[config.mk]
export PLATFORM = ihp-sg13g2
export DESIGN_NAME = forward_hazard_unit
export DESIGN_NICKNAME = d
export VERILOG_FILES = /design/src/rtl/forward_hazard_unit_pkg.sv /design/src/rtl/fwd_select.sv /design/src/rtl/forward_hazard_unit.sv
export SDC_FILE = /design/constraint.sdc
export NUM_CORES = 1
export LEC_CHECK = 0
export BUFFER_PORTS_ARGS = -buffer_cell sg13g2_buf_1
export CORE_MARGIN = 22
export CORE_UTILIZATION = 35
export DETAILED_ROUTE_END_ITERATION = 10
export GPL_ROUTABILITY_DRIVEN = 0
export PLACE_DENSITY = 0.61
export SLEW_MARGIN = 20
export SYNTH_ARGS = -nofsm -noshare
export SYNTH_HDL_FRONTEND = slang
export SYNTH_HIERARCHICAL = 1
export SYNTH_SLANG_ARGS = --single-unit
[constraint.sdc]
create_clock -name clock -period 1.4 [get_ports clock]
set_input_delay 0.21 -clock clock [delete_from_list [all_inputs] [get_ports clock]]
set_output_delay 0.21 -clock clock [all_outputs]
set_load 0.05 [all_outputs]
[src/rtl/forward_hazard_unit_pkg.sv]
// Shared types and constants for the EX-stage forwarding / load-use hazard unit.
// Register specifiers are held at a fixed maximum width so the slot types stay parameter-free.
package forward_hazard_unit_pkg;

   localparam logic [1:0] FWD_REG   = 2'd0;
   localparam logic [1:0] FWD_EXMEM = 2'd1;
   localparam logic [1:0] FWD_MEMWB = 2'd2;

   localparam int unsigned REG_MAX_BITS = 8;

   typedef logic [REG_MAX_BITS-1:0] reg_t;

   typedef struct packed {
      reg_t rd;
      logic regwrite;
      logic memread;
      reg_t rs;
      reg_t rt;
   } slot_t;

   // EX/MEM and MEM/WB only need the write-back destination.
   typedef struct packed {
      reg_t rd;
      logic regwrite;
   } wb_slot_t;

   localparam slot_t    SLOT_EMPTY = '0;
   localparam wb_slot_t WB_EMPTY   = '0;

endpackage

[src/rtl/fwd_select.sv]
// Per-operand forwarding comparator: picks the youngest in-flight writer of src.
// Register $0 is never forwarded.
module fwd_select
   import forward_hazard_unit_pkg::*;
(
   input  reg_t       src,
   input  wb_slot_t   exmem,
   input  wb_slot_t   memwb,
   output logic [1:0] sel
);

   always_comb begin
      sel = FWD_REG;
      if (exmem.regwrite && (exmem.rd != '0) && (exmem.rd == src))
         sel = FWD_EXMEM;
      else if (memwb.regwrite && (memwb.rd != '0) && (memwb.rd == src))
         sel = FWD_MEMWB;
   end

endmodule

[src/rtl/forward_hazard_unit.sv]
// Forwarding and load-use hazard unit for the 5-stage pipeline: shadows the
// ID/EX, EX/MEM and MEM/WB destination info and drives EX operand mux selects.
module forward_hazard_unit
   import forward_hazard_unit_pkg::*;
#(
   parameter int unsigned REG_BITS = 5,
   parameter int unsigned CNT_BITS = 32
) (
   input  logic                clock,
   input  logic                reset_n,
   input  logic                id_valid,
   input  logic [REG_BITS-1:0] id_rs,
   input  logic [REG_BITS-1:0] id_rt,
   input  logic [REG_BITS-1:0] id_rd,
   input  logic                id_regwrite,
   input  logic                id_memread,
   input  logic                flush,
   output logic [1:0]          ex_ctrl_a,
   output logic [1:0]          ex_ctrl_b,
   output logic                stall,
   output logic                bubble,
   output logic [CNT_BITS-1:0] stall_count
);

   slot_t               idex;
   slot_t               id_slot;
   wb_slot_t            exmem;
   wb_slot_t            memwb;
   logic                hazard;
   logic [CNT_BITS-1:0] cnt;

   always_comb begin
      id_slot                   = SLOT_EMPTY;
      id_slot.rs[REG_BITS-1:0]  = id_rs;
      id_slot.rt[REG_BITS-1:0]  = id_rt;
      id_slot.rd[REG_BITS-1:0]  = id_rd;
      id_slot.regwrite          = id_regwrite;
      id_slot.memread           = id_memread;
   end

   always_comb begin
      hazard = id_valid && idex.memread && (idex.rd != '0) &&
               ((idex.rd == id_slot.rs) || (idex.rd == id_slot.rt));
      // A taken branch kills the consumer anyway, so it never costs a stall.
      stall  = hazard && !flush;
      bubble = stall || flush;
   end

   always_ff @(posedge clock or negedge reset_n) begin
      if (!reset_n) begin
         idex  <= SLOT_EMPTY;
         exmem <= WB_EMPTY;
         memwb <= WB_EMPTY;
         cnt   <= '0;
      end else begin
         memwb <= exmem;
         exmem <= '{rd: idex.rd, regwrite: idex.regwrite};
         idex  <= (id_valid && !bubble) ? id_slot : SLOT_EMPTY;
         if (stall)
            cnt <= cnt + CNT_BITS'(1);
      end
   end

   assign stall_count = cnt;

   fwd_select u_sel_a (
      .src   (idex.rs),
      .exmem (exmem),
      .memwb (memwb),
      .sel   (ex_ctrl_a)
   );

   fwd_select u_sel_b (
      .src   (idex.rt),
      .exmem (exmem),
      .memwb (memwb),
      .sel   (ex_ctrl_b)
   );

endmodule

==> results of run 1 <==
==> routing by layer <==
| metal | wire (µm) | vias to the layer above | global-route usage, % |
|---|---|---|---|
| Metal1 | - | 1319 | - |
| Metal3 | 4440 | 16 | 7.99 |
| Metal5 | 0 | - | 0 |
| Metal2 | 5970 | 1021 | 13.5 |
| Metal4 | 109 | 0 | 0 |
==> sequential cells by signal, summed over array words and instances (netlist names) <==
| register | count |
|---|---|
| memwb | 6 |
| idex | 17 |
| exmem | 6 |
| stall_count | 32 |
==> worst min path at each step <==
stage	end	slack [ps]	depth (start not counted)
2_1_floorplan	exmem[0]	180	0
3_3_place_gp	exmem[0]	190	0
3_5_place_dp	exmem[0]	190	0
4_1_cts	idex[19]	9	3
5_1_grt	idex[22]	20	3
6_report	idex[19]	20	3
==> cell families after synthesis <==
kind of cell / after synthesis
other cells: 1
simple gates: 118
compound gates: 12
xor+xnor: 70
buf+inv: 41
flops: 61
==> through the flow <==
| stage | hold WS [ps] | cell area [µm²] | util (%) | setup WS, ps |
|---|---|---|---|---|
| 4_1_cts | 9.23 | 7070 | 44.9 | -132 |
| 6_report | 23.8 | 7160 | 45.4 | -133 |
| 3_3_place_gp | 185 | 6520 | 41.4 | 60.4 |
| 2_1_floorplan | 184 | 5890 | - | 10.1 |
| 5_1_grt | 15.5 | 7160 | 45.4 | -212 |
| 3_5_place_dp | 186 | 6520 | 41.4 | 40.5 |
==> cell usage after synthesis (all sizes together) <==
cell	number
dfrbpq	61
xor2	38
xnor2	32
inv	31
nor2	25
nor4	24
nor3	21
nand2	13
nand4	11
buf	10
nand3	10
or2	4
a21o	3
a21oi	3
o21ai	3
a221oi	2
and2	2
nand2b	2
or4	2
a22oi	1
and3	1
and4	1
nand3b	1
nor2b	1
tielo	1
==> critical path, stage by stage (launching register included) <==
cell      delay [ps]
dfrbpq_2         210
buf_1             90
nor4_2           150
a21oi_1          100
or2_1            130
a221oi_1         150
buf_4            170
==> area by class of cell <==
| cell class | count | area [µm²] | area share (%) |
|---|---|---|---|
| Multi-Input combinational cell | 200 | 2420 | 33.8 |
| Clock inverter | 3 | 16.3 | 0.228 |
| Tie cell | 38 | 276 | 3.85 |
| Sequential cell | 61 | 3010 | 42.0 |
| Clock buffer | 17 | 392 | 5.48 |
| Inverter | 31 | 169 | 2.36 |
| Timing Repair Buffer | 98 | 880 | 12.3 |
==> report_power, final <==
group / total (mW) / internal [mW] / switching [mW]
registers: 2.39 / 2.36 / 0.0240
logic: 0.208 / 0.0883 / 0.119
clock network: 1.35 / 0.865 / 0.488
==> repair_timing <==
| item | 4_1_cts | 5_1_grt |
|---|---|---|
| endpoints found under the hold margin | 0 | 0 |
| setup buffers | 8 | 4 |
| resized for setup | 21 | 9 |
| pin swaps | 12 | 10 |
| endpoints found under the setup margin | 6 | 27 |
==> metrics.md, run 1 <==
| Metric | Value |
|---|---|
| Antenna Nets Post-Route | 0 |
| Total power | 3.95 mW |
| Worst-path clk slew | 30 ps |
| Syn Inst Count | 303 |
| R2R depth | 8 |
| Share of layout cells above drive strength 1 | 15.6% |
| Final Skew | 3.09 ps |
| Critical Path RT | between 1000 and 1500 ps |
| Post-Syn Area | 5610 µm² |
| Total grt overflow | 0 |
| Hold_sp | id_rd[1] |
| Min-delay worst type | input port to flop |
| Total number of vias | 2,356 |
| Clock sinks | 61 |
| H-tree Lvls | 4 |
| Ys Warns | 5 |
| CP Capture Type | primary output |
| R2r setup slk | 100 ps |
| Die Y | between 150 and 200 µm |
| DIE WIDTH | 171 µm |
| Pin count of the biggest net entering global routing | 17 |
| Total CTS buffers | 17 |
| Global Route Usage Sum | 5.21% |
| Worst-margin pin slew | about 240 ps |
| Syn-to-layout area delta | 27.5% |
| Crit path from | exmem[5] |
| Power Density | 551 nW/µm² |
| Initial antenna violation count | 0 |
| Status | finished, violations left |
| Syn Area/Cell | 18.5 µm² |
| Complex-gate fraction of the synthesized area | approximately 2.5% |
| Violated checks | fanout limit, setup timing |
| CTS Hold Bufs | 0 |
| Final Hold Viols | 0 |
| Drt via density | 5.26 |
| Slew HR | between 90% and 100% |
| Filler instances | roughly 940 |
| ANT cells | 0 |
| Reg2reg start | idex[19] |
| Commonest non-fill, non-tap cells in the layout | 76 x buf_1, 51 x dfrbpq_1, 38 x xor2_1, 38 x tielo, 34 x inv_1 |
| RSZ-0062 raised after global routing | true |
| Starting density of the core | 35.6% |
| Area of the core | 15,700 µm² |
| Worst-Skew Late Latency | 330 ps |
| Setup TNS | -281 ps |
| Crit share post-route | 109% |
| I/O pins | 59 |
| Fraction of the mapped netlist area in simple logic gates | 21.5% |
| First-pass GRT wire length | 16,800 µm |
| Die Area | 29,100 µm² |
| Seq/Total Area, Yosys | 53.2% |
| Min Clock Period, post-route | roughly 1500 ps |
| DR iter-0 viols | 59 |
| CTS tree | done |
| Post-synth top area share | 53.2% |
| Drc violations | 0 |
| Number of global-route vias before repair | 2,570 |
| Detailed-route wire length | 10,500 µm |
| Largest family of logic cells by synthesized area | simple AND/OR/NAND/NOR gates |
| Xor/xnor share of the synthesized area | 18.1% |
| Post-synthesis mux area share | 0% |
| Synth area leader | dfrbpq_1 |
| Crit path kind | flop to primary output |
| Clock root buffer | buf_4 |
| DRT Pass-1 Iters | 4 |
| Worst setup SP type | flop |
| Peak VDD IR | 6770 µV |
| Yosys cell types | 30 |
| Non-Filler Instances | 448 |
| Critical Path Sink | ex_ctrl_a[1] |
| Tap cell count | 0 |
| Highest Clock Rate | 652 MHz |
| Seq cells post-synth | 61 |
| Max_cap viols | 0 |
| Maximum fanout along the worst path | 5 |
| Pins over their fanout limit | 1 |
| # nets final | 468 |
| Final Slew Violations | 0 |
| RR Endpoint | stall_count[5] |
| Final setup viols | 4 |
| Hpwl dp | 8230 µm |
| Ranking of synthesized cells by area | dfrbpq_1 53%, xor2_1 9.8%, xnor2_1 8.3% |
| CTS Buffer Depth | 2 |
| P_leak | roughly 570 nW |
| DP Cell Count | about 420 |
| FP Rows | 33 |
| Wire per inst | 23.5 µm |
| Crit path DAT | about 1300 ps |
| Port buffer count | 58 |
| Commonest non-fill, non-tap cell in the layout | buf_1 |
| Setup WS post-layout | -133 ps |
Power figures use the tool's default switching activity.
==> run 2: changes to the inputs <==
- SYNTH_HIERARCHICAL: 1 -> default
==> metrics.md, run 2 <==
| Metric | Value |
|---|---|
| Status | finished, violations left |
| Violated checks | fanout limit, setup timing |
| Reg2reg start | idex[20] |
| Syn-to-layout area delta | 35.3% |
| Final Skew | 3.61 ps (+0.518 ps) |
| Multi-input logic area | 2210 µm² (-8.7%) |
| Commonest non-fill, non-tap cell in the layout | buf_1 |
| Min Clock Period, post-route | 1540 ps (+11.9 ps) |
| FP Rows | 32 (-3.0%) |
| Synth area leader | dfrbpq_1 |
| Crit path DAT | 1330 ps (about the same) |
| Drt via density | 5.38 (+2.3%) |
| Hold Path Depth | 3 (unchanged) |
| Area of the core | 14,700 µm² (-6.3%) |
| Die Y | 166 µm (-2.6%) |
| I/O pins | 59 (unchanged) |
| Maximum fanout along the worst path | 5 (unchanged) |
| ANT cells | 0 (unchanged) |
| Top post-synthesis cells by count | 61 x dfrbpq_1, 42 x xor2_1, 32 x inv_1, 24 x nor2_1, 18 x xnor2_1 |
| Crit path from | idex[21] |
| Worst Hold End | idex[18] |
| DRT Pass-1 Iters | 4 (unchanged) |
| FF/Latch Area | 3020 µm² (+0.30%) |
| Worst-Skew Late Latency | 330 ps (about the same) |
| Worst-margin pin slew | 248 ps (+5.03 ps) |
| Seq/Total Area, Yosys | 57.2% (+3.9 points) |
| Detailed-route wire length | 9790 µm (-6.9%) |
| Crit path kind | flop to primary output |
| Tap cell count | 0 (unchanged) |
| Pin count of the biggest net entering global routing | 17 (unchanged) |
| Power Density | 572 nW/µm² (+3.8%) |
| First-pass GRT wire length | 14,900 µm (-11%) |
| R2R depth | 11 (+3) |
| Syn Area/Cell | 19.4 µm² (+4.5%) |
| Final Slew Violations | 0 (unchanged) |
| P_leak | 523 nW (-8.3%) |
| Syn Inst Count | 270 (-11%) |
| Share of layout cells above drive strength 1 | 23.6% (+8.0 points) |
| Metal4 WL | 21 µm (-81%) |
| Total grt overflow | 0 (unchanged) |
| DR iter-0 viols | 106 (+80%) |
| Layout Utilization | 48.0% (+2.5 points) |
| Count leader, synth | dfrbpq_1 |
| Drc violations | 0 (unchanged) |
| RSZ-0062 raised after global routing | true |
| Yosys cell types | 23 (-23%) |
| Total power | 4.05 mW (+2.6%) |
| Max FFs per register | 32 (unchanged) |
| Setup TNS | -514 ps (-232 ps) |
| Post-Syn Area | 5230 µm² (-6.9%) |
| Hold_sp | id_rd[0] |
| Seq cells post-synth | 61 (unchanged) |
| Net count after synthesis | roughly 290 |
| Wire per inst | 24.1 µm (+2.7%) |
| Commonest non-fill, non-tap cells in the layout | 98 x buf_1, 46 x dfrbpq_1, 42 x xor2_1 |
| Max_cap viols | 0 (unchanged) |
| DP Worst Slack | -15.6 ps (-56.1 ps) |
| WL Metal3 | 3960 µm (-11%) |
| Total number of vias | 2,184 (-7.3%) |
| CTS Buffer Depth | 2 (unchanged) |
| Port buffer count | 58 (unchanged) |
| Pins over their fanout limit | 1 (unchanged) |
| Critical Path RT | 1190 ps (about the same) |
| # nets final | 414 (-12%) |
| Number of global-route vias before repair | 2,311 (-10%) |
| Initial antenna violation count | 0 (unchanged) |
| CP Capture Type | primary output |
| Final Hold Viols | 0 (unchanged) |
| Highest Clock Rate | 647 MHz (-0.77%) |
| Ranking of synthesized cells by area | dfrbpq_1 57%, xor2_1 12%, xnor2_1 5.0% |
| Filler instances | 847 (-10%) |
| Worst setup SP type | flop |
| Clock sinks | 61 (unchanged) |
| Total CTS buffers | 17 (unchanged) |
| Wl on Metal2 | 5810 µm (-2.8%) |
| Antenna Nets Post-Route | 0 (unchanged) |
| RR Endpoint | stall_count[6] |
| Starting density of the core | 35.4% (-0.20 points) |
| H-tree Lvls | 4 (unchanged) |
| Hpwl dp | 7330 µm (-11%) |
| Crit share post-route | 110% (+0.85 points) |
| Die Area | 27,600 µm² (-5.1%) |
| Global Route Usage Sum | 4.83% (-0.38 points) |
| Slew HR | 90.1% (-0.20 points) |
| Setup WS post-layout | -145 ps (-11.9 ps) |
| Peak VDD IR | 4250 µV (-37%) |
| DIE WIDTH | 166 µm (-2.6%) |
| Ys Warns | 1 (-4) |
| Synth Flop Type | dfrbpq_1 |
| CTS tree | done |
| Final setup viols | 8 (+4) |
| Min-delay worst type | input port to flop |
| Clock root buffer | buf_4 |
| Post-synth top area share | 57.2% (+3.9 points) |
| Worst-path clk slew | 30 ps (about the same) |
| R2r setup slk | -10 ps (-110 ps) |
-- run 2: cell count changes after synthesis, sizes merged, moves of 2 or more --
| cell | before | now |
|---|---|---|
| xnor2 | 32 | 18 |
| nor3 | 21 | 14 |
| nand4 | 11 | 7 |
| xor2 | 38 | 42 |
| a21o | 3 | 0 |
| a21oi | 3 | 0 |
| or4 | 2 | 5 |
| and2 | 2 | 0 |
| nand2 | 13 | 11 |
| nand2b | 2 | 0 |
| nand3 | 10 | 8 |
-- run 2: stage by stage --
| stage | hold slack, ps | instances | area, µm² |
|---|---|---|---|
| final | 28.8 | 406 | 7070 |
| after global routing | 3.96 | 406 | 7070 |
| after CTS | 7.11 | 387 | 6560 |
| after detailed placement | 197 | 350 | 5930 |
| after global placement | 191 | 350 | 5930 |
| after floorplan | 184 | 270 | 5290 |
-- run 2: cell families (layout without fill, tap and decap cells) --
| kind of cell | after synthesis | in the layout | synth area share [%] |
|---|---|---|---|
| compound gates | 6 | 6 | 1.28 |
| buf+inv | 43 | 179 | 5.38 |
| flops | 61 | 61 | 57.2 |
| xor+xnor | 60 | 60 | 16.7 |
| simple gates | 100 | 100 | 19.5 |
-- run 2: layout make-up --
class | count | area share [%]
sequential | 61 | 42.6
inverter | 32 | 2.46
timing repair buffer | 115 | 16.7
clock inverter | 3 | 0.231
multi-input combinational | 166 | 31.2
clock buffer | 29 | 6.77
-- run 2: how the worst max path moves through the flow --
stage                                  to  slack (ps)
final                              bubble        -140
after global routing               bubble        -240
after CTS                          bubble        -170
after detailed placement  stall_count[29]         -20
after global placement    stall_count[28]          40
after floorplan                    bubble         0.7
-- run 2: layer usage --
metal / up-vias / part of all wire, % / track usage, %
Metal1: 1206 / - / -
Metal2: 969 / 59 / 12.8
Metal3: 9 / 40 / 7.19
Metal4: 0 / 0.21 / 0
Metal5: - / 0 / 0
-- run 2: what timing repair did --
action / CTS / global route
endpoints found under the setup margin: 6 / 52
hold buffers: 0 / 4
setup buffers: 5 / 15
cloned: 0 / 0
hold endpoints to repair: 0 / 4
pin swaps: 11 / 42
gates resized for setup: 23 / 41
-- run 2: power by group --
part / internal, mW / switching (mW)
Combinational: 0.0937 / 0.0980
Clock: 0.962 / 0.522
Sequential: 2.35 / 0.0191
Total: 3.41 / 0.640
-- run 2: worst max-delay path, stage by stage (launching register included) --
cell	delay, ps
dfrbpq_2	200
nor4_2	150
a221oi_1	120
a22oi_1	150
buf_8	110
nor2_2	30
or2_2	140
buf_8	90
==> run 3: changes to the inputs <==
- CORE_MARGIN: 22 -> 25
- CORE_UTILIZATION: 35 -> 50
- PLACE_DENSITY: 0.61 -> 0.84
- clock period: 1.4 -> 1.37 ns (I/O delays scaled with it)
==> metrics.md, run 3 (synthesis results as in run 2) <==
| Metric | Value |
|---|---|
| Slew HR | 90.3% (+0.23 points) |
| Worst-path clk slew | 30 ps (about the same) |
| Crit share post-route | 112% |
| ANT cells | 0 (unchanged) |
| Die Y | 152 µm (-8.4%) |
| Worst-Skew Late Latency | 330 ps (about the same) |
| Max FFs per register | 32 (unchanged) |
| P_sw | 0.652 mW (+2.0%) |
| FP Rows | 26 (-19%) |
| Min Clock Period, post-route | 1540 ps |
| Status | finished, violations left |
| Crit path kind | flop to primary output |
| Drc violations | 0 (unchanged) |
| Tap cell count | 0 (unchanged) |
| Clock root buffer | buf_4 |
| Starting density of the core | 52.3% (+17 points) |
| Filler instances | 431 (-49%) |
| Die Area | 23,200 µm² (-16%) |
| Share of layout cells above drive strength 1 | 25.8% (+2.1 points) |
| Detailed-route wire length | 10,200 µm (+4.6%) |
| DIE WIDTH | 152 µm (-8.4%) |
| First-pass GRT wire length | 15,900 µm (+6.5%) |
| Final setup viols | 37 (+29) |
| Hpwl dp | 7640 µm (+4.1%) |
| Total grt overflow | 0 (unchanged) |
| Final Skew | 4.87 ps (+1.26 ps) |
| Setup WS post-layout | -170 ps (-25.5 ps) |
| Drt via density | 5.57 (+3.5%) |
| Flop pwr share | 58.8% (+0.2 points) |
| Max_cap viols | 0 (unchanged) |
| Commonest non-fill, non-tap cell in the layout | buf_1 |
| Total power | 4.13 mW (+2.0%) |
| Clock sinks | 61 (unchanged) |
| Area of the core | 10,000 µm² (-32%) |
| H-tree Lvls | 4 (unchanged) |
| DR iter-0 viols | 143 (+35%) |
| Final Slew Violations | 0 (unchanged) |
| Pins over their fanout limit | 1 (unchanged) |
| RSZ-0062 raised after global routing | true |
| Min-delay worst type | input port to flop |
| Global Route Usage Sum | 6.12% (+1.3 points) |
| Total number of vias | 2,226 (+1.9%) |
| Clock Power Share | 36.5% (-0.2 points) |
| # nets final | 408 (-1.4%) |
| Highest Clock Rate | 649 MHz |
| Sw Ratio | 15.8% (about the same) |
| Logic gate share of total power | 4.7% (about the same) |
| Pint | 3.48 mW (+2.0%) |
| Port buffer count | 58 (unchanged) |
| Post-route cell area | 7000 µm² (-1.1%) |
| CTS Hold Bufs | 0 (unchanged) |
| Worst setup SP type | flop |
| Total CTS buffers | 17 (unchanged) |
| Commonest non-fill, non-tap cells in the layout | 95 x buf_1, 42 x xor2_1, 42 x dfrbpq_1 |
| Syn-to-layout area delta | 33.9% |
| CP Capture Type | primary output |
| Antenna Nets Post-Route | 0 (unchanged) |
| Maximum fanout along the worst path | 3 (-2) |
| Critical Path RT | 1160 ps (-30 ps) |
| DRT Pass-1 Iters | 4 (unchanged) |
| Final Hold Viols | 0 (unchanged) |
| CTS tree | done |
| CTS Buffer Depth | 2 (unchanged) |
| Pin count of the biggest net entering global routing | 17 (unchanged) |
| Crit path DAT | 1330 ps (about the same) |
| P_leak | 240 nW (-54%) |
| Peak VDD IR | 5760 µV (+35%) |
| Power Density | 590 nW/µm² (+3.1%) |
| Wire per inst | 25.6 µm (+6.2%) |
| I/O pins | 59 (unchanged) |
| Worst-margin pin slew | 242 ps (-5.82 ps) |
| Violated checks | fanout limit, setup timing |
| Post-Place Cell Area | 5920 µm² (-0.15%) |
| Number of global-route vias before repair | 2,359 (+2.1%) |
| Initial antenna violation count | 0 (unchanged) |
[run 3: changes by cell type in the layout (fill, tap and decap cells not counted), moves of 3 or more]
cell,before,now
nor4_1,1,4
nor2_2,6,9
dlygate4sd3_1,4,0
nor2_1,18,15
dfrbpq_1,46,42
nor4_2,22,19
buf_1,98,95
dfrbpq_2,15,19
[run 3: path summary, 6_finish.rpt]
path	from	to	slack [ps]	cells after the start
setup / recovery	idex[20]	bubble	-170	7
hold / removal	id_rd[3]	idex[21]	10	3
setup reg to reg	idex[22]	idex[2]	-110	10
hold reg to reg	idex[17]	exmem[0]	200	0
max in group asynchronous	reset_n	idex[8]	820	3
min in group asynchronous	reset_n	stall_count[10]	230	2
[run 3: through the flow]
step / setup TNS (ps) / instances / utilization, % / setup slack, ps / hold WS (ps)
after floorplan: 0 / 270 / - / 2.29 / 184
after global placement: 0 / 348 / 59.2 / 33.3 / 191
after detailed placement: -557 / 348 / 59.2 / -48.5 / 198
after CTS: -1250 / 390 / 66.5 / -169 / 5.72
after global routing: -7490 / 400 / 70.0 / -261 / 3.36
final: -2630 / 400 / 70.0 / -170 / 14.3
[run 3: worst max-delay path, cell delays in order (launching register included)]
cell and delay, ps:
dfrbpq_2 200, nor4_2 170, a221oi_1 130, a22oi_1 130
buf_8 110, nor2_2 40, or2_2 150, buf_8 90
[run 3: area by class of cell]
cell class,instances,area [µm²],area share (%)
clock buffer,29,479,6.84
sequential,61,3020,43.2
inverter,32,174,2.49
multi-input combinational,166,2200,31.4
timing repair buffer,109,1110,15.8
clock inverter,3,16.3,0.233
[run 3: repair_timing]
action                                 4_1_cts  5_1_grt
gates resized for setup                     35       43
setup buffers                               10       11
cloned                                       0        0
setup endpoints to repair                   21       53
pin swaps                                   12       39
endpoints found under the hold margin        0        0
[run 3: metal layers]
metal	wire length [µm]	global-route usage, %	vias up
Metal3	3820	8.18	24
Metal5	0	0	-
Metal2	6210	17.2	1010
Metal1	-	-	1192
Metal4	210	0.154	0
[run 3: power by group through the flow]
stage | combinational (mW) | sequential, mW | clock (mW)
2_1_floorplan | 0.0778 | 2.45 | 0
3_5_place_dp | 0.157 | 2.45 | 0
4_1_cts | 0.172 | 2.43 | 1.53
3_3_place_gp | 0.150 | 2.44 | 0
5_1_grt | 0.208 | 2.43 | 1.62
6_report | 0.192 | 2.43 | 1.51
